==> config.mk <==
export PLATFORM = asap7
export DESIGN_NAME = booth_window_scanner
export DESIGN_NICKNAME = d
export VERILOG_FILES = /design/src/rtl/booth_window_scanner.sv
export SDC_FILE = /design/constraint.sdc
export NUM_CORES = 1
export LEC_CHECK = 0
export BUFFER_PORTS_ARGS = -buffer_cell BUFx2_ASAP7_75t_R
export CAP_MARGIN = 10
export CORE_MARGIN = 0.5
export CORE_UTILIZATION = 30
export CORNER = TC
export DETAILED_ROUTE_END_ITERATION = 8
export HOLD_SLACK_MARGIN = 6.0
export SLEW_MARGIN = 20
export SYNTH_ARGS = -nofsm -noshare
export SYNTH_HDL_FRONTEND = slang
export SYNTH_SLANG_ARGS = --single-unit
export TNS_END_PERCENT = 50
==> constraint.sdc <==
# times in ps, capacitances in fF
create_clock -name clk -period 710 [get_ports clk]
set_input_delay 35.5 -clock clk [delete_from_list [all_inputs] [get_ports clk]]
set_output_delay 35.5 -clock clk [all_outputs]
set_load 5 [all_outputs]
==> src/rtl/booth_window_scanner.sv <==
// booth_window_scanner
//   Consumes the extended radix-4 Booth multiplier window that the operand
//   register produces. It scans one Booth triplet per clock, decodes each
//   triplet to a digit in {-2..+2}, and accumulates the shifted partial
//   products into a signed 2*WIDTH product.
//
//   Build option: define BOOTH_EARLY_TERM_EN to finish as soon as the rest of
//   the window holds only zero digits. Without it, the scan always takes
//   WIDTH/2 cycles, so latency is fixed.
//
// Ports
//   clk        rising-edge clock
//   n_rst      synchronous active-low reset
//   i_start    start request, sampled only while idle
//   i_window   extended multiplier: [0]=0, [W:1]=multiplier, [2W:W+1]=sign ext
//   i_mcand    signed multiplicand
//   o_busy     high while scanning and during the done cycle
//   o_done     one-cycle pulse; o_product is valid
//   o_product  signed product, held until the next operation completes
module booth_window_scanner #(
  parameter int WIDTH_REGISTER = 32
) (
  input  logic                          clk,
  input  logic                          n_rst,
  input  logic                          i_start,
  input  logic [2*WIDTH_REGISTER:0]     i_window,
  input  logic [WIDTH_REGISTER-1:0]     i_mcand,
  output logic                          o_busy,
  output logic                          o_done,
  output logic [2*WIDTH_REGISTER-1:0]   o_product
);

  localparam int W      = WIDTH_REGISTER;
  localparam int PW     = 2 * W;
  localparam int DIGITS = W / 2;
  localparam int IW     = (DIGITS > 1) ? $clog2(DIGITS) : 1;
  localparam logic [IW-1:0] LAST_IDX = IW'(DIGITS - 1);

  typedef enum logic [1:0] {IDLE, SCAN, DONE} state_t;

  state_t        state, next_state;
  logic [PW:0]   win;
  logic [PW-1:0] mcand;
  logic [PW-1:0] acc;
  logic [PW-1:0] acc_next;
  logic [PW-1:0] part;
  logic [PW-1:0] product;
  logic [IW-1:0] idx;
  logic [2:0]    triplet;
  logic          scan_end;

  // The window is shifted right two bits per digit, and the multiplicand is
  // shifted left two bits. The current triplet is therefore always win[2:0],
  // and the multiplicand already carries the 2*idx weight. This avoids any
  // variable shifter.
  always_comb begin
    triplet = win[2:0];
    part    = '0;
    case (triplet)
      3'b001, 3'b010: part = mcand;
      3'b011:         part = mcand << 1;
      3'b100:         part = -(mcand << 1);
      3'b101, 3'b110: part = -mcand;
      default:        part = '0;
    endcase
    acc_next = acc + part;
  end

  // The window is arithmetic-shifted, so the bits above the consumed triplet
  // stay a faithful copy of the original upper window. When they are uniform,
  // every remaining triplet decodes to zero.
  always_comb begin
`ifdef BOOTH_EARLY_TERM_EN
    scan_end = (idx == LAST_IDX) || (&win[PW:2]) || (~|win[PW:2]);
`else
    scan_end = (idx == LAST_IDX);
`endif
  end

  // State register
  always_ff @(posedge clk) begin
    if (!n_rst) state <= IDLE;
    else        state <= next_state;
  end

  // Next-state logic
  always_comb begin
    next_state = state;
    case (state)
      IDLE:    if (i_start)  next_state = SCAN;
      SCAN:    if (scan_end) next_state = DONE;
      DONE:    next_state = IDLE;
      default: next_state = IDLE;
    endcase
  end

  // Outputs decoded from state
  always_comb begin
    o_busy = (state != IDLE);
    o_done = (state == DONE);
  end

  // Datapath: operands are latched on start. The product register is loaded
  // only on the edge that enters DONE, so partial sums never reach the output.
  always_ff @(posedge clk) begin
    if (!n_rst) begin
      win     <= '0;
      mcand   <= '0;
      acc     <= '0;
      idx     <= '0;
      product <= '0;
    end else begin
      case (state)
        IDLE: if (i_start) begin
          win   <= i_window;
          mcand <= {{W{i_mcand[W-1]}}, i_mcand};
          acc   <= '0;
          idx   <= '0;
        end
        SCAN: begin
          acc   <= acc_next;
          win   <= {{2{win[PW]}}, win[PW:2]};
          mcand <= mcand << 2;
          idx   <= idx + 1'b1;
          if (scan_end) product <= acc_next;
        end
        default: ;
      endcase
    end
  end

  assign o_product = product;

endmodule
==> asap7_excerpts/config.mk <==
# From asap7/config.mk (excerpt)
# A value set with ?= is a default, which the design's own settings replace.
export DONT_USE_CELLS          = *x1p*_ASAP7* *xp*_ASAP7*
export DONT_USE_CELLS          += SDF* ICG*
export IO_PLACER_H             ?= M4
export IO_PLACER_V             ?= M5
export PLACE_DENSITY ?= 0.60
export MIN_ROUTING_LAYER       ?= M2
export MIN_CLK_ROUTING_LAYER   ?= M4
export MAX_ROUTING_LAYER       ?= M7
==> asap7_excerpts/tech.lef <==
# From asap7/lef/asap7_tech_1x_201209.lef (excerpt)
LAYER M1
  TYPE ROUTING ;
  DIRECTION VERTICAL ;
  PITCH 0.036 ;
  WIDTH 0.018 ;
END M1
LAYER M2
  TYPE ROUTING ;
  DIRECTION HORIZONTAL ;
  WIDTH 0.018 ;
  PITCH 0.045 0.036 ;
END M2
LAYER M3
  TYPE ROUTING ;
  DIRECTION VERTICAL ;
  PITCH 0.036 ;
  WIDTH 0.018 ;
END M3
LAYER M4
  TYPE ROUTING ;
  DIRECTION HORIZONTAL ;
  PITCH 0.048 ;
  WIDTH 0.024 ;
END M4
LAYER M5
  TYPE ROUTING ;
  DIRECTION VERTICAL ;
  PITCH 0.048 ;
  WIDTH 0.024 ;
END M5
LAYER M6
  TYPE ROUTING ;
  DIRECTION HORIZONTAL ;
  PITCH 0.064 ;
  WIDTH 0.032 ;
END M6
LAYER M7
  TYPE ROUTING ;
  DIRECTION VERTICAL ;
  PITCH 0.064 ;
  WIDTH 0.032 ;
  TYPE ROUTING ;
  DIRECTION VERTICAL ;
END M7
# From asap7/lef/asap7sc7p5t_28_R_1x_220121a.lef (excerpt)
SITE asap7sc7p5t
  CLASS CORE ;
  SIZE 0.054 BY 0.270 ;
END asap7sc7p5t
==> asap7_excerpts/setRC.tcl <==
# From asap7/setRC.tcl (excerpt)
# kohm/um and fF/um, for estimates until the routed wires are extracted.
set_layer_rc -layer M2 -resistance 4.62311E-02 -capacitance 1.84542E-01
set_layer_rc -layer M3 -resistance 3.63251E-02 -capacitance 1.53955E-01
set_layer_rc -layer M4 -resistance 2.03083E-02 -capacitance 1.89434E-01
set_layer_rc -layer M5 -resistance 1.93005E-02 -capacitance 1.71593E-01
set_layer_rc -layer M6 -resistance 1.18619E-02 -capacitance 1.76146E-01
set_layer_rc -layer M7 -resistance 1.25311E-02 -capacitance 1.47030E-01
set_wire_rc -signal -resistance 3.23151E-02 -capacitance 1.73323E-01
set_wire_rc -clock -resistance 5.13971E-02 -capacitance 1.44549E-01
==> asap7_excerpts/cells.lib <==
/* Parts of the Liberty data used for synthesis and timing (excerpt, values as in the source). It
   holds, for a selection of cell families, the type with the most instances after synthesis of run
   1. Some cells of the worst setup path after synthesis of run 1 are included. Some of that path's
   arcs have their delay table, in full. Of an arc's conditions, only those that set its delay on
   the path are kept. All files have the units and conditions of the first. Everything else is left
   out. */
/* asap7/lib/NLDM/asap7sc7p5t_AO_RVT_TT_nldm_211120.lib.gz */
library (asap7sc7p5t_AO_RVT_TT_nldm_211120) {
  delay_model : table_lookup;
  capacitive_load_unit (1,ff);
  leakage_power_unit : "1pW";
  time_unit : "1ps";
  voltage_unit : "1V";
  nom_temperature : 25;
  nom_voltage : 0.7;
  operating_conditions (PVT_0P7V_25C) {
    process : 1;
    temperature : 25;
    voltage : 0.7;
  }
  lu_table_template (delay_template_7x7_x1) {
    variable_1 : input_net_transition;
    variable_2 : total_output_net_capacitance;
  }
  cell (AO21x2_ASAP7_75t_R) {
    area : 0.10206;
    pin (Y) {
      direction : output;
      function : "(A1 * A2) + (B)";
      timing () {
        related_pin : "B";
        timing_sense : positive_unate;
        timing_type : combinational;
        when : "(!A1 * A2)";
        cell_fall (delay_template_7x7_x1) {
          index_1 ("5, 10, 20, 40, 80, 160, 320");
          index_2 ("1.44, 2.88, 5.76, 11.52, 23.04, 46.08, 92.16");
          values ( \
            "25.3696, 28.8538, 34.6081, 44.69, 63.7281, 101.22, 175.987", \
            "26.6295, 30.1124, 35.8648, 45.9498, 64.9904, 102.484, 177.252", \
            "29.1894, 32.6963, 38.4512, 48.5355, 67.5817, 105.079, 179.854", \
            "34.1224, 37.5864, 43.2999, 53.4148, 72.4574, 109.941, 184.702", \
            "41.351, 45.0152, 50.9748, 61.3728, 80.532, 118.021, 192.775", \
            "52.1815, 56.1485, 62.4255, 72.9773, 92.2579, 129.884, 204.626", \
            "67.6085, 72.0037, 78.7969, 89.6165, 109.178, 146.751, 221.601" \
          );
        }
      }
    }
    pin (A1) {
      direction : input;
      capacitance : 0.556339;
    }
    pin (A2) {
      direction : input;
      capacitance : 0.5718;
    }
    pin (B) {
      direction : input;
      capacitance : 0.572446;
    }
  }
}
/* asap7/lib/NLDM/asap7sc7p5t_INVBUF_RVT_TT_nldm_220122.lib.gz */
library (asap7sc7p5t_INVBUF_RVT_TT_nldm_211120) {
  cell (BUFx2_ASAP7_75t_R) {
    area : 0.0729;
    leakage_power () {
      value : 136.426;
    }
    pin (Y) {
      direction : output;
      function : "A";
    }
    pin (A) {
      direction : input;
      capacitance : 0.534279;
    }
  }
}
/* asap7/lib/NLDM/asap7sc7p5t_SEQ_RVT_TT_nldm_220123.lib */
library (asap7sc7p5t_SEQ_RVT_TT_nldm_220123) {
  cell (DFFHQNx1_ASAP7_75t_R) {
    area : 0.2916;
    leakage_power () {
      value : 229.737;
    }
    pin (QN) {
      direction : output;
      function : "IQN";
    }
    pin (CLK) {
      direction : input;
      capacitance : 0.474736;
    }
    pin (D) {
      direction : input;
      capacitance : 0.558822;
    }
    ff (IQN,IQNN) {
      clocked_on : "CLK";
      next_state : "!D";
    }
  }
}
/* asap7/lib/NLDM/asap7sc7p5t_SIMPLE_RVT_TT_nldm_211120.lib.gz */
library (asap7sc7p5t_SIMPLE_RVT_TT_nldm_211120) {
  lu_table_template (delay_template_7x7_x1) {
    variable_1 : input_net_transition;
    variable_2 : total_output_net_capacitance;
  }
  cell (NAND2x1_ASAP7_75t_R) {
    area : 0.08748;
    leakage_power () {
      value : 91.2355;
    }
    pin (Y) {
      direction : output;
      function : "(!A) + (!B)";
    }
    pin (A) {
      direction : input;
      capacitance : 0.990183;
    }
    pin (B) {
      direction : input;
      capacitance : 0.990331;
    }
  }
  cell (OR4x1_ASAP7_75t_R) {
    area : 0.10206;
    pin (Y) {
      direction : output;
      function : "(A) + (B) + (C) + (D)";
      timing () {
        related_pin : "C";
        timing_sense : positive_unate;
        timing_type : combinational;
        cell_fall (delay_template_7x7_x1) {
          index_1 ("5, 10, 20, 40, 80, 160, 320");
          index_2 ("0.72, 1.44, 2.88, 5.76, 11.52, 23.04, 46.08");
          values ( \
            "35.9731, 40.037, 46.6531, 57.6871, 77.3839, 115.103, 189.812", \
            "37.0221, 41.0928, 47.6996, 58.7343, 78.4318, 116.153, 190.878", \
            "39.0437, 43.1296, 49.7185, 60.7637, 80.4681, 118.192, 192.902", \
            "42.902, 46.9748, 53.553, 64.5761, 84.3151, 121.999, 196.723", \
            "48.9047, 53.1594, 59.9944, 71.2785, 91.1183, 128.847, 203.599", \
            "57.799, 62.252, 69.3914, 80.9664, 101.113, 139.253, 214.079", \
            "72.4638, 77.395, 85.0351, 97.0847, 117.632, 155.857, 231.049" \
          );
        }
      }
    }
    pin (A) {
      direction : input;
      capacitance : 0.596175;
    }
    pin (B) {
      direction : input;
      capacitance : 0.551855;
    }
    pin (C) {
      direction : input;
      capacitance : 0.547777;
    }
    pin (D) {
      direction : input;
      capacitance : 0.567232;
    }
  }
}
Yosys cells after proc, flatten, opt, wreduce, memory -nomap -nowiden
Cells that the tools add are included.
- add/sub/neg operators: 4
- multipliers: 0
- div/mod/pow operators: 0
- magnitude comparators: 0
- equal/unequal tests: 11
- shift operators: 0
- multiplexer cells: 12
- bitwise gates (word level): 1
- reductions and logical operators: 9
- operators with widths (kind ; count):
    $pmux 64 s2 ; 2
    $pmux 64 s4 ; 1
    $pmux 65 s2 ; 1
    $mux 64 ; 2
    $neg 64->64 ; 2
    $mux 65 ; 1
    $add 64x64->64 ; 1
    $eq 3x3->1 const B ; 3
    $pmux 4 s2 ; 1
    $eq 3x2->1 const B ; 2
    $reduce_and 2->1 ; 3
    $add 4x1->4 const B ; 1
    $eq 4x4->1 const B ; 1
    $mux 2 ; 2
    $mux 4 ; 1
    $ne 2x2->1 const B ; 2
    $pmux 2 s2 ; 1
    $reduce_bool 2->1 ; 2
    $reduce_or 2->1 ; 2
    $eq 3x1->1 const B ; 1
    $reduce_and 3->1 ; 1
    $eq 2x1->1 const B ; 1
    $eq 2x2->1 const B ; 1
    $logic_not 2->1 ; 1
    $not 1->1 ; 1
- bits in registers: 263
- latch bits: 0
- RAM bits: 0
- bits in read-only memories: 0
- output and inout bits: 66
- logic and storage cells: 44
- memories kept: 0

Longest topological paths before layout
Gate-level depths: netlist of run 1.
- depth in word-level cells: 5
- gate-level depth with buffers: 18
- depth with buffers taken out: 16

Least setup slack after synthesis of run 1
No wires, ideal clock.
- kind: register to register
- from: register mcand[35]
- to: register acc[60]
- setup time: 5.7 ps
- arrival: 608.3 ps
- required time: 704.3 ps
- setup slack: 96.0 ps
- cell stages (with the launch flop): 17
- path through: DFFHQNx1 > BUFx2 > AND4x1 > BUFx3 > AND3x1 > AND4x1 > AO21x1 > XNOR2x2 > AOI22x1 > XNOR2x2 > OR4x1 > OR3x1 > OR5x1 > OA211x2 > AND3x1 > AO21x1 > AO21x2
- longest elaborated chain between the ends: 4
- RTL lines (element ; RTL line ; RTL):
    start, declared ; 43 ; logic [PW-1:0] mcand;
    start signal, assigned ; 116 ; mcand <= {{W{i_mcand[W-1]}}, i_mcand};
    start signal, assigned ; 123 ; mcand <= mcand << 2;
    $neg 64->64, on equally long branches ; 63, 62 ;
    $pmux 64 s4 * ; 59 ; case (triplet)
    $add 64x64->64 * ; 66 ; acc_next = acc + part;
    $pmux 64 s2 * ; 113 ; case (state)
    end signal, assigned ; 121 ; acc <= acc_next;
    end, declared ; 44 ; logic [PW-1:0] acc;
Every way passes the cells marked *; elsewhere a longest branch is shown, timed or not.
A chain may end at the register's enable or synchronous reset.

Worst setup path after layout of run 1
- from: register mcand[7]
- to: register acc[60]
Same word-level chain as after synthesis.

Use of the excerpt's cells after synthesis of run 1
- instances and area (cell type ; count ; total area (µm²)):
    DFFHQNx1 ; 263 ; 76.691
    NAND2x1 ; 191 ; 16.709
    BUFx2 ; 177 ; 12.903
    OR4x1 ; 43 ; 4.389
    AO21x2 ; 1 ; 0.102
    types not in the excerpt (45) ; 1919 ; 219.619
    total ; 2594 ; 330.412

Worst setup path after synthesis of run 1, arc by arc
No wires, ideal clock.
- kind: register to register
- launch clock arrival: 0.0 ps
- arcs (cell type ; pins ; edge in and out ; slew at the input (ps) ; fanout ; load capacitance (fF) ; arc delay (ps) ; arrival at the output (ps)):
    DFFHQNx1 ; CLK->QN ; rise->rise ; 0.0 ; 1 ; 0.53 ; 43.9 ; 43.9
    BUFx2 ; A->Y ; rise->rise ; 16.1 ; 7 ; 5.44 ; 29.6 ; 73.5
    AND4x1 ; B->Y ; rise->rise ; 27.6 ; 3 ; 1.60 ; 37.8 ; 111.4
    BUFx3 ; A->Y ; rise->rise ; 23.0 ; 10 ; 5.79 ; 27.8 ; 139.2
    AND3x1 ; A->Y ; rise->rise ; 21.3 ; 5 ; 2.80 ; 36.2 ; 175.4
    AND4x1 ; C->Y ; rise->rise ; 30.3 ; 4 ; 2.95 ; 45.2 ; 220.6
    AO21x1 ; A1->Y ; rise->rise ; 34.0 ; 2 ; 2.05 ; 28.2 ; 248.7
    XNOR2x2 ; B->Y ; rise->fall ; 22.6 ; 1 ; 1.21 ; 38.1 ; 286.9
    AOI22x1 ; A2->Y ; fall->rise ; 11.2 ; 5 ; 3.63 ; 24.8 ; 311.7
    XNOR2x2 ; B->Y ; rise->fall ; 44.0 ; 8 ; 5.98 ; 52.7 ; 364.4
    OR4x1 ; C->Y ; fall->fall ; 27.1 ; 5 ; 4.47 ; 57.2 ; 421.6
    OR3x1 ; C->Y ; fall->fall ; 38.9 ; 2 ; 0.98 ; 36.0 ; 457.6
    OR5x1 ; C->Y ; fall->fall ; 14.1 ; 1 ; 0.40 ; 42.9 ; 500.5
    OA211x2 ; C->Y ; fall->fall ; 13.7 ; 3 ; 2.68 ; 43.4 ; 543.9
    AND3x1 ; B->Y ; fall->fall ; 19.8 ; 1 ; 0.57 ; 19.1 ; 563.1
    AO21x1 ; B->Y ; fall->fall ; 8.1 ; 1 ; 0.57 ; 20.9 ; 584.0
    AO21x2 ; B->Y ; fall->fall ; 9.0 ; 1 ; 0.56 ; 24.2 ; 608.3
- arrival: 608.3 ps
- required time: 704.3 ps
- setup slack: 96.0 ps

==> flow_results.org, run 1 <==
** Run status
- The flow ran to the end, and the final reports show no timing, DRC or antenna violations.

** Power
- In this run the power density over the cells is 3980 nW/um^2.
- VDD IR max :: 0.00180 V
- Leakage Power :: 0.330 uW
- The completed layout was analyzed and its total power is 1450 uW.

** Die
- Die span in x :: 34.2 um
- The die covers 1170 um^2.
- Die extent in y :: 34.2 um
- Number of top-level design ports :: 166
- Effective utilization at floorplan :: 30.3%
- Placeable core region :: 1090 um^2
- Number of core rows :: 122

** Clock network
- Count of hold buffers inserted by post-cts repair :: 169
- Gates resized during post-CTS repair numbered 0.
- Max clock buf depth :: 3
- TritonCTS built the clock tree.
- The number of clock buffers added by TritonCTS is 18.
- For the worst-skew pair, the clock arrives at the later sink with an insertion delay of 94 ps.
- Setup repair bufs after CTS :: 0
- Buffer cell driving the clock tree root :: BUFx8_ASAP7_75t_R
- Clock-pin slew was measured on the worst setup and hold paths at 17 ps.
- Clk sink count :: 263
- H-tree Lvls :: 1

** Worst setup path
- Master of the slowest instance on the critical path :: DFFHQNx1_ASAP7_75t_R
- Largest fanout of any net on the critical path :: 16
- Startpoint type of the worst setup path :: register
- The setup path with the least slack is of type reg2reg.
- Crit-path max cell delay :: 76 ps
- Data on the critical path arrives at its endpoint at 757 ps.
- Largest delay contributor family on the critical path :: simple AND/OR/NAND/NOR gates
- Reg-to-Reg Start :: mcand[7]
- Walking the worst path, the cells encountered are AND4x1, AND4x1, BUFx6f, AND2x2, AND3x1, XNOR2x2, OA21x2, XNOR2x2, OR4x1, OR3x1, OR5x1, OA211x2, AND3x1, AO21x1, AO21x2.
- In this run the worst setup path begins at mcand[7].
- Data required, critical path :: 795 ps
- Worst path bufs/invs :: 1
- The worst setup path is captured at a register.

** Run
- Across the run, the number of max-cap violations was 0.

** Synth
- Post-synth cell types :: 50
- Of the synthesized area, sequential elements account for 23.2%.
- Netlist Area Pre-Place :: 330 um^2
- Ys flop type :: DFFHQNx1_ASAP7_75t_R
- Nets in the synthesized netlist :: 2695
- Flip-flop and latch count after synthesis :: 263
- Syn avg cell area :: 0.127 um^2
- Share of async-settable or async-resettable flops after synthesis :: 0%
- Top post-synthesis cells by area :: DFFHQNx1_ASAP7_75t_R, XNOR2x2_ASAP7_75t_R, OA211x2_ASAP7_75t_R, AOI211x1_ASAP7_75t_R, OA21x2_ASAP7_75t_R
- The biggest area contributor in the post-synthesis netlist is DFFHQNx1_ASAP7_75t_R.
- Counting every instance in the synthesized netlist gives 2594.
- The top cell type by area accounts for 23.2% of the synthesized area.
- Synth warnings :: 1

** STA
- Derived from the worst setup path, the maximum achievable clock frequency is 1.49 GHz.
- Setup repair after global routing left no endpoint under its margin.
- The count of endpoints failing hold in the final timing report was 0.
- In this run the tightest slew margin relative to its limit is 30.8%.
- Between clock sinks in the finished design, the worst skew comes to 10.4 ps.
- Setup total negative slack on the finished layout was measured at 0 ps.
- Dividing the final minimum period by the clock period gives 94.6%.
- The routed design could run at a clock period as short as 672 ps.
- Setup-violating endpoint count in the final report :: 0
- The total count of max-transition violations in the final report was 0.
- At the pin with the least slew margin, the transition time is 221 ps.

** Final layout
- Fill cells in the final layout number 4989.
- The library cell used most frequently in the layout, excluding fill and tap cells, is BUFx2_ASAP7_75t_R.
- In the final layout, the share of cells above drive strength 1 is 45.4%.
- Final standard cell area without fillers :: 365 um^2
- Area of the multi-input gates :: 229 um^2
- From synthesis to final layout, the design area changed by 10.5%.
- Registers take 76.7 um^2.
- Diode insertion count for antenna repair :: 0
- Leaving out fill and tap cells, the most frequent cells in the layout are BUFx2_ASAP7_75t_R, DFFHQNx1_ASAP7_75t_R, NAND2x1_ASAP7_75t_R.
- The final layout contains 2921 nets.

** Global route
- The first global-routing pass estimated 13100 um of wire.
- Global routing used 8.86% of the available tracks.
- Entering global routing, the biggest net connects 123 pins.
- Summed over all layers, the global routing overflow is 0.
- Number of global-route vias before repair :: 22500

** Worst hold path
- Worst min-delay path class :: in2reg
- The worst hold path begins at i_mcand[13].

** Detailed routing
- Number of vias per cell :: 8.43
- Number of DRC markers in iteration 0 :: 584
- Average wire per cell in the routed design :: 2.82 um
- The first detailed-routing pass ran for 4 iterations.
- In the routed design, unresolved DRC markers number 0.
- Total detailed-routing wirelength :: 8860 um
- Across all layers, the routed design uses 26400 vias.
- Antenna-violating nets left :: 0

** Placement
- IO buf count :: 165
- After detailed placement, the total cell area comes to 343 um^2.
- Routability-driven placement finished with a final weighted congestion of 0.599.
- Detail Placement HPWL :: 6540 um
==> worst reg2reg max path: stages, from the launching register on <==
cell                  delay, ps
DFFHQNx1_ASAP7_75t_R         76
AND4x1_ASAP7_75t_R           60
AND4x1_ASAP7_75t_R           68
BUFx6f_ASAP7_75t_R           39
AND2x2_ASAP7_75t_R           31
AND3x1_ASAP7_75t_R           30
XNOR2x2_ASAP7_75t_R          37
OA21x2_ASAP7_75t_R           33
XNOR2x2_ASAP7_75t_R          39
OR4x1_ASAP7_75t_R            58
OR3x1_ASAP7_75t_R            39
OR5x1_ASAP7_75t_R            44
OA211x2_ASAP7_75t_R          44
AND3x1_ASAP7_75t_R           20
AO21x1_ASAP7_75t_R           22
AO21x2_ASAP7_75t_R           25
==> final timing paths <==
kind,to,slack (ps),cells after the start
setup / recovery,acc[60],38,15
setup reg to reg,acc[60],38,15
hold reg to reg,win[57],57,1
hold / removal,mcand[13],9,5
==> through the flow <==
step                      setup slack [ps]  hold slack, ps  util, %  instances
after global routing                  26.4            7.23     33.5       3138
after floorplan                       96.0            55.4        -       2594
final                                 38.0            9.44     33.5       3138
after global placement                53.4            57.0     31.4       2932
after detailed placement              47.3            56.9     31.4       2932
after CTS                             46.1            6.03     33.3       3133
==> report_power, final <==
group / switching [uW] / leakage, uW / internal [uW] / total [uW]
combinational: 299 / 0.259 / 246 / 545
clock: 176 / 0.0119 / 219 / 395
sequential: 35.6 / 0.0587 / 476 / 511
total: 510 / 0.330 / 941 / 1450
==> per-layer routing <==
| layer | wire length, um | GRT usage [%] |
|---|---|---|
| M2 | 3890 | 23.7 |
| M3 | 3950 | 16.5 |
| M4 | 873 | 2.00 |
| M5 | 150 | 0.927 |
| M6 | 0 | 0 |
| M7 | 0 | 0 |
==> Yosys cell counts, types with 22 or more instances <==
library cell,number
OA21x2_ASAP7_75t_R,173
OAI21x1_ASAP7_75t_R,38
XOR2x2_ASAP7_75t_R,23
AND5x1_ASAP7_75t_R,25
OR4x1_ASAP7_75t_R,43
INVx1_ASAP7_75t_R,174
AOI21x1_ASAP7_75t_R,44
DFFHQNx1_ASAP7_75t_R,263
NOR2x1_ASAP7_75t_R,47
OAI22x1_ASAP7_75t_R,67
AO21x1_ASAP7_75t_R,103
NAND3x1_ASAP7_75t_R,32
OR3x1_ASAP7_75t_R,90
NAND2x1_ASAP7_75t_R,191
AO32x1_ASAP7_75t_R,53
OR2x2_ASAP7_75t_R,72
MAJx2_ASAP7_75t_R,54
OA31x2_ASAP7_75t_R,22
AND3x1_ASAP7_75t_R,110
AND4x1_ASAP7_75t_R,75
AND2x2_ASAP7_75t_R,126
OA211x2_ASAP7_75t_R,167
AOI211x1_ASAP7_75t_R,104
BUFx2_ASAP7_75t_R,177
XNOR2x2_ASAP7_75t_R,130
==> sequential cells by signal, summed over array words and instances, names as in the netlist <==
name	cells
win	65
mcand	64
state	2
acc	64
idx	4
o_product	64
==> cells by family (layout without fill, tap and decap cells) <==
| logic type | Yosys count | after routing | share of synthesized area [%] |
|---|---|---|---|
| buffers and inverters | 387 | 625 | 7.40 |
| XOR/XNOR | 161 | 161 | 7.85 |
| flip-flops | 263 | 263 | 23.2 |
| AO/OA/AOI/OAI | 876 | 876 | 34.4 |
| adder cells (fa/ha/maj) | 55 | 55 | 2.21 |
| AND/OR/NAND/NOR | 852 | 852 | 24.9 |
==> final cells by class <==
cell class | count | share of cell area, %
repair buffers | 419 | 9.46
flip-flops and latches | 263 | 21.0
well taps | 306 | 2.44
clock buffers | 26 | 1.98
clock inverters | 6 | 0.200
multi-input cells | 1944 | 62.8
inverters | 174 | 2.10
Note: power is estimated with default switching activity, not from simulation.
==> run 2, diff against run 1 <==
- CTS_BUF_LIST: unset -> BUFx16f_ASAP7_75t_R
==> run 2 against run 1 <==
Compared with the run above:
- maximum frequency about the same
- clock skew is 3.4 ps lower
- core utilization shrank 0.58 points
- critical path type unchanged
- sequential power about the same
- count of clock-buffer cells in the layout is 5 lower
- worst hold slack better by 2.3 ps
- non-clock buffer count is 83 lower
- flip-flop and latch count is the same
- total power fell by 1.1%
- via count fell by 1.0%
==> flow_results.org, run 2 (same netlist as run 1, synthesis figures left out) <==
** Detailed routing
- The average wire per cell in the routed design was 2.88 um (+2.2%).
- The length of the first detailed-routing pass in iterations was 4 (unchanged).
- The DRC marker count from the first detailed-route iteration is 635 (+8.7%).
- Number of vias per cell :: 8.57 (+1.6%)
- Routed vias :: 26200 (-1.0%)
- The routed wire length is 8810 um (-0.52%).
- The remaining antenna violation count came to 0 (unchanged).
- The DRC violations left is 0 (unchanged).

** Final layout
- The layout filler cell count was 5011 (+0.44%).
- Core occupancy in the finished layout :: 32.9% (-0.58 points)
- The sequential cell area is 76.7 um^2 (unchanged).
- Area growth syn-to-layout :: 8.59%
- The layout net count was 2838 (-2.8%).
- The fraction of layout instances using a drive strength above 1 was 43.7% (-1.7 points).
- Top register by number of flip-flops :: win
- Leaving out fill and tap cells, the most frequent cell in the layout is DFFHQNx1_ASAP7_75t_R.
- Max FFs per register :: 65 (unchanged)
- The area taken by multi-input logic gates is 229 um^2 (unchanged).
- Diode insertion count for antenna repair :: 0 (unchanged)
- Most frequent cells in the layout :: DFFHQNx1_ASAP7_75t_R, BUFx2_ASAP7_75t_R, NAND2x1_ASAP7_75t_R

** Placement
- Pre-CTS setup slack :: 47.3 ps (unchanged)
- The sum of net half-perimeters after detailed placement is 6540 um (unchanged).
- Final weighted congestion in routability-driven placement :: 0.599 (unchanged)
- The number of I/O port buffers is 165 (unchanged).

** Run status
- Run status :: finished, final reports clean

** Worst setup path
- The slowest stage of the critical path belongs to the cell DFFHQNx1_ASAP7_75t_R.
- Ordered list of cells on the worst path :: AND4x1, AND4x1, BUFx6f, AND2x2, AND3x1, XNOR2x2, OA21x2, XNOR2x2, OR4x1, OR3x1, OR5x1, OA211x2, AND3x1, AO21x1, AO21x2
- The delay contributed by the slowest stage of the critical path came to 76 ps (about the same).
- The worst-case reg-to-reg path depth came to 15 (unchanged).
- Start-to-end type of the worst setup path :: reg2reg
- The worst setup path is launched from a register.
- Reg-to-Reg Start :: mcand[7]
- Crit end category :: register
- The register-to-register setup slack is 38 ps (about the same).
- Capturing point of the worst reg2reg path :: acc[60]
- Largest delay contributor family on the critical path :: simple AND/OR/NAND/NOR gates
- Arrival time at the worst endpoint :: 741 ps (-16 ps)
- The number of buffer and inverter instances along the worst setup path was 1 (unchanged).
- Largest fanout of any net on the critical path :: 16 (unchanged)
- Launch point of the critical path :: mcand[7]
- Data required, critical path :: 779 ps (-17 ps)

** Die
- The die extent in y is 34.2 um (unchanged).
- The initial cell density of the core came to 30.3% (unchanged).
- Number of top-level design ports :: 166 (unchanged)
- The total die area came to 1170 um^2 (unchanged).
- The x dimension of the die was 34.2 um (unchanged).
- The number of cell rows came to 122 (unchanged).
- Placeable core region :: 1090 um^2 (unchanged)

** Clock network
- The clock-pin transition on the worst setup and hold timing paths came to 16 ps (about the same).
- TritonCTS Buffers :: 18 (unchanged)
- The total number of H-tree levels is 1 (unchanged).
- The root buffer cell chosen for the clock tree is BUFx16f_ASAP7_75t_R.
- TritonCTS built the clock tree.
- The total clock sinks was 263 (unchanged).
- Setup repair bufs after CTS :: 0 (unchanged)
- Clock latency reported for the late side of the worst-skew pair :: 74 ps (-20 ps)
- Max clock buf depth :: 3 (unchanged)

** Global route
- Gr usage total :: 8.78% (-0.082 points)
- Overflow left after global routing :: 0 (unchanged)
- First-pass GRT wire length :: 12900 um (-1.2%)
- Largest net degree at the start of global routing :: 123 (unchanged)
- The number of global-route vias before repair is 22000 (-2.3%).

** Worst hold path
- For hold timing, the worst endpoint is mcand[25].
- Number of cells on the worst hold path :: 4 (-1)
- Launch point of the worst hold path :: i_mcand[25]
- Worst min-delay path class :: in2reg

** STA
- Final Hold Vio Count :: 0 (unchanged)
- Clock skew :: 7.08 ps (-3.36 ps)
- The tightest hold margin came to 11.8 ps (+2.35 ps).
- The minimum clock period after layout came to 672 ps (+0.417 ps).
- Post-route setup TNS :: 0 ps (unchanged)
- Portion of the clock cycle consumed by the worst path in the final layout :: 94.7% (about the same)
- The transition time at the pin with the least slew margin came to 225 ps (+3.72 ps).
- The slack of the critical path was 37.6 ps (-0.417 ps).
- Max-slew violation count :: 0 (unchanged)
- Setup-violating endpoint count in the final report :: 0 (unchanged)
- RSZ-0062 raised after global routing :: no
- Headroom to the max-slew limit :: 29.6% (-1.2 points)
- Fmax :: 1.49 GHz (about the same)

** Power
- Pwr dens :: 4000 nW/um^2 (+0.65%)
- VDD IR max :: 0.00175 V (-2.7%)
- Leakage Power :: 0.324 uW (-1.8%)

** Run
- The reported max-cap violation count is 0 (unchanged).
## run 2: repair_timing
| action | CTS | global route |
|---|---|---|
| hold endpoints to repair | 92 | 0 |
| resized for setup | 0 | 0 |
| hold buffers | 86 | 0 |
## run 2: metrics by stage
stage,cells,cell area [um^2],total power [uW]
2_1_floorplan,2594,330,974
3_3_place_gp,2932,343,1050
3_5_place_dp,2932,343,1050
4_1_cts,3050,357,1430
5_1_grt,3055,359,1480
6_report,3055,359,1440
## run 2: layer usage
metal | global-route usage (%) | wire, um | vias to the layer above
M1 | - | - | 9852
M3 | 16.2 | 3910 | 1544
M2 | 23.6 | 3870 | 14700
M5 | 0.975 | 149 | 0
M4 | 2.07 | 878 | 117
M7 | 0 | 0 | -
M6 | 0 | 0 | 0
## run 2: worst max path at each step
stage | slack, ps | endpoint | cells after the start
4_1_cts | 47 | acc[60] | 15
3_5_place_dp | 47 | acc[58] | 15
3_3_place_gp | 53 | acc[60] | 15
2_1_floorplan | 96 | acc[60] | 16
6_report | 38 | acc[60] | 15
5_1_grt | 27 | acc[60] | 15
## run 2: cell type report
class / count / area share [%]
Multi-Input combinational cell: 1944 / 63.9
Clock inverter: 11 / 0.280
Clock buffer: 21 / 1.88
Tap cell: 306 / 2.49
Inverter: 174 / 2.13
Sequential cell: 263 / 21.4
Timing Repair Buffer: 336 / 7.94
## run 2: worst reg2reg max path: stages, from the launching register on
cell	delay (ps)
DFFHQNx1_ASAP7_75t_R	76
AND4x1_ASAP7_75t_R	60
AND4x1_ASAP7_75t_R	69
BUFx6f_ASAP7_75t_R	39
AND2x2_ASAP7_75t_R	32
AND3x1_ASAP7_75t_R	30
XNOR2x2_ASAP7_75t_R	37
OA21x2_ASAP7_75t_R	33
XNOR2x2_ASAP7_75t_R	39
OR4x1_ASAP7_75t_R	58
OR3x1_ASAP7_75t_R	39
OR5x1_ASAP7_75t_R	44
OA211x2_ASAP7_75t_R	44
AND3x1_ASAP7_75t_R	20
AO21x1_ASAP7_75t_R	23
AO21x2_ASAP7_75t_R	25
## run 2: power breakdown
group          switching [uW]  internal [uW]
sequential               35.6            476
clock                     177            209
combinational             297            240
total                     509            926
==> run 3, diff against run 2 <==
- CORE_ASPECT_RATIO: unset -> 0.5
==> run 3 against run 2 <==
Compared with the run above:
- worst setup slack lost 0.14 ps
- via count grew 1.1%
- flip-flop and latch count is the same
- wire length grew 2.8%
- clock power shrank 4%
- combinational power is essentially flat
- total power shrank 1.0%
- sequential share of layout area grew 0.32 points
- critical path depth is the same
- count of clock-buffer cells in the layout shrank 2
- critical endpoint unchanged
- highest routed layer is now M7
==> flow_results.org, run 3 (same netlist as run 1, synthesis figures left out) <==
** Power
- The sequential cell fraction of total power is 36.1% (+0.4 points).
- The power density over cell area came to 4020 nW/um^2 (+0.45%).
- The relative contribution of combinational cells to total power came to 37.7% (+0.3 points).
- The switching power is 516 uW (+1.3%).
- The internal cell power came to 904 uW (-2.3%).
- Clock network power share :: 26.2% (-0.7 points)
- The switching power as a share of total power is 36.3% (+0.84 points).
- The worst-case vdd ir drop was 0.00154 V (-12%).
- The reported leakage power is 0.319 uW (-1.4%).

** Clock network
- The cell sitting at the root of the clock tree is a BUFx16f_ASAP7_75t_R.
- Max clock buf depth :: 3 (unchanged)
- The total number of H-tree levels is 1 (unchanged).
- Resized cells post-CTS :: 0 (unchanged)
- The total clock sinks came to 263 (unchanged).
- TritonCTS clock tree :: done
- The clock-pin transition on the worst setup and hold timing paths came to 16 ps (about the same).
- The clock insertion delay at the later pin of the skew report came to 76 ps (about the same).
- The number of buffers created by CTS was 17 (-1).

** Final layout
- Area growth syn-to-layout :: 6.99%
- Max FFs per register :: 65 (unchanged)
- Cell Count, Final, Fillers Out :: 2943 (-3.7%)
- Leaving out fill and tap cells, the most frequent cells in the layout are DFFHQNx1_ASAP7_75t_R, BUFx2_ASAP7_75t_R, NAND2x1_ASAP7_75t_R.
- Diode insertion count for antenna repair :: 0 (unchanged)
- The library cell used most frequently in the layout, excluding fill and tap cells, is DFFHQNx1_ASAP7_75t_R.
- The layout net count is 2818 (-0.70%).
- The final instance area is 354 um^2 (-1.5%).
- Share of layout cells above drive strength 1 :: 43.3% (-0.45 points)
- Top register by number of flip-flops :: win

** STA
- Setup repair after global routing left no endpoint under its margin.
- The count of endpoints failing hold in the final timing report is 0 (unchanged).
- Setup-violating endpoint count in the final report :: 0 (unchanged)
- The transition time at the pin with the least slew margin was 281 ps (+55.8 ps).
- Clock skew :: 9.68 ps (+2.60 ps)
- Fmax :: 1.49 GHz (about the same)
- The share of the clock period used by the worst path came to 94.7% (about the same).
- The minimum clock period after layout is 673 ps (+0.143 ps).
- The total count of max-transition violations in the final report is 0 (unchanged).
- Final critical-path setup slack :: 37.5 ps (-0.143 ps)
- The tightest hold margin was 11.7 ps (-0.0588 ps).
- Post-route setup TNS :: 0 ps (unchanged)
- Headroom to the max-slew limit :: 12.2% (-17 points)

** Placement
- The worst setup timing slack at the placement stage is 44.2 ps (-3.17 ps).
- The routability congestion estimate from global placement is 0.632 (+5.6%).
- The sum of net half-perimeters after detailed placement came to 6770 um (+3.6%).
- The number of I/O port buffers was 165 (unchanged).
- The number of instances in the placed design is 2837 (-3.2%).
- Post-placement cell area :: 339 um^2 (-0.96%)

** Worst setup path
- Walking the worst path, the cells encountered are AND4x1, AND4x1, BUFx3, AND2x2, AND3x1, XNOR2x2, OA21x2, XNOR2x2, OR4x1, OR3x1, OR5x1, OA211x2, AND3x1, AO21x1, AO21x2.
- Reg-to-Reg Start :: mcand[10]
- The delay contributed by the slowest stage of the critical path was 83 ps (+7 ps).
- The required arrival time at the worst endpoint is 779 ps (about the same).
- The number of buffer and inverter instances along the worst setup path was 1 (unchanged).
- The register-to-register setup slack came to 37 ps (about the same).
- Largest delay contributor family on the critical path :: simple AND/OR/NAND/NOR gates
- Tracing the worst setup path back leads to its startpoint at mcand[10].
- Start-to-end type of the worst setup path :: reg2reg
- Crit end category :: register
- The arrival time at the worst endpoint is 742 ps (about the same).
- Master of the slowest instance on the critical path :: DFFHQNx1_ASAP7_75t_R
- Startpoint type of the worst setup path :: register
- The largest fanout of any net on the critical path came to 12 (-4).

** Run status
- Run status :: finished, final reports clean

** Detailed routing
- The DRC violations left is 0 (unchanged).
- The length of the first detailed-routing pass in iterations is 4 (unchanged).
- The DRC marker count from the first detailed-route iteration came to 668 (+5.2%).
- Antenna-violating nets left :: 0 (unchanged)
- Total detailed-routing wirelength :: 9060 um (+2.8%)
- The routed via count came to 26500 (+1.1%).
- Detailed-routing wirelength on M2 :: 3890 um (+0.49%)
- The via-per-instance ratio was 8.99 (+4.9%).
- The M3 routed wirelength was 4000 um (+2.4%).
- Average wire per cell in the routed design :: 3.08 um (+6.7%)
- The M4 wirelength from detailed routing was 962 um (+9.6%).
- Top layer in use :: M7

** Die
- The number of placed I/O pins was 166 (unchanged).
- Placeable core region :: 1090 um^2 (-0.18%)
- The total die area came to 1170 um^2 (+0.35%).
- The x dimension of the die is 47.9 um (+40%).
- Effective utilization at floorplan :: 30.4% (+0.056 points)
- Number of core rows :: 86 (-30%)
- The die extent in y was 24.5 um (-28%).

** Worst hold path
- Worst min-delay path class :: in2reg
- In this run the most critical hold path is launched from i_mcand[14].

** Global route
- First-pass GRT wire length :: 13200 um (+2.0%)
- Overflow left after global routing :: 0 (unchanged)
- Largest net degree at the start of global routing :: 156 (+27%)
- The number of global-route vias before repair came to 22700 (+3.0%).
- The total track usage is 8.89% (+0.11 points).

** Run
- # Max-Cap Violations :: 0 (unchanged)
-- run 3: changes by cell type in the layout (fill, tap and decap cells not counted), sizes merged --
cell     before  now
INV         184  181
BUF         357  336
CKINVDC       1    3
-- run 3: what timing repair did --
item                                   4_1_cts  5_1_grt
hold buffers                                74        0
setup buffers                                0        0
endpoints found under the hold margin       74        0
-- run 3: through the flow --
stage / power [uW] / utilization [%]
after floorplan: 974 / -
after global placement: 1050 / 31.2
after detailed placement: 1050 / 31.2
after CTS: 1420 / 32.4
after global routing: 1460 / 32.5
final: 1420 / 32.5
-- run 3: final timing paths --
path,end,cells past startpoint
worst max-delay path,acc[60],15
worst min-delay path,mcand[14],4
worst max register to register,acc[60],15
worst min register to register,win[19],1
-- run 3: per-layer routing --
| layer | global-route usage (%) | up-vias |
|---|---|---|
| M1 | - | 9810 |
| M2 | 23.2 | 14700 |
| M3 | 16.4 | 1686 |
| M4 | 2.37 | 213 |
| M5 | 1.08 | 4 |
| M6 | 0.0161 | 2 |
| M7 | 0.0821 | - |
-- run 3: area by class of cell --
| class | count | area (um^2) |
|---|---|---|
| fill | 4972 | 735 |
| inverter | 174 | 7.65 |
| tap | 216 | 6.30 |
| timing repair buffer | 317 | 26.0 |
| multi-input combinational | 1944 | 229 |
| sequential | 263 | 76.7 |
| clock buffer | 19 | 6.09 |
| clock inverter | 10 | 1.55 |
-- run 3: power by group through the flow --
| stage | Sequential (uW) | Combinational (uW) | Clock [uW] |
|---|---|---|---|
| floorplan | 511 | 462 | 0 |
| global placement | 527 | 520 | 0 |
| detailed placement | 527 | 522 | 0 |
| CTS | 513 | 530 | 378 |
| global route | 514 | 556 | 391 |
| finish | 513 | 536 | 372 |
-- run 3: worst min-delay path, cell delays in order --
cell	delay [ps]
BUFx2_ASAP7_75t_R	16
NAND2x1_ASAP7_75t_R	12
OA211x2_ASAP7_75t_R	25
AOI211x1_ASAP7_75t_R	9
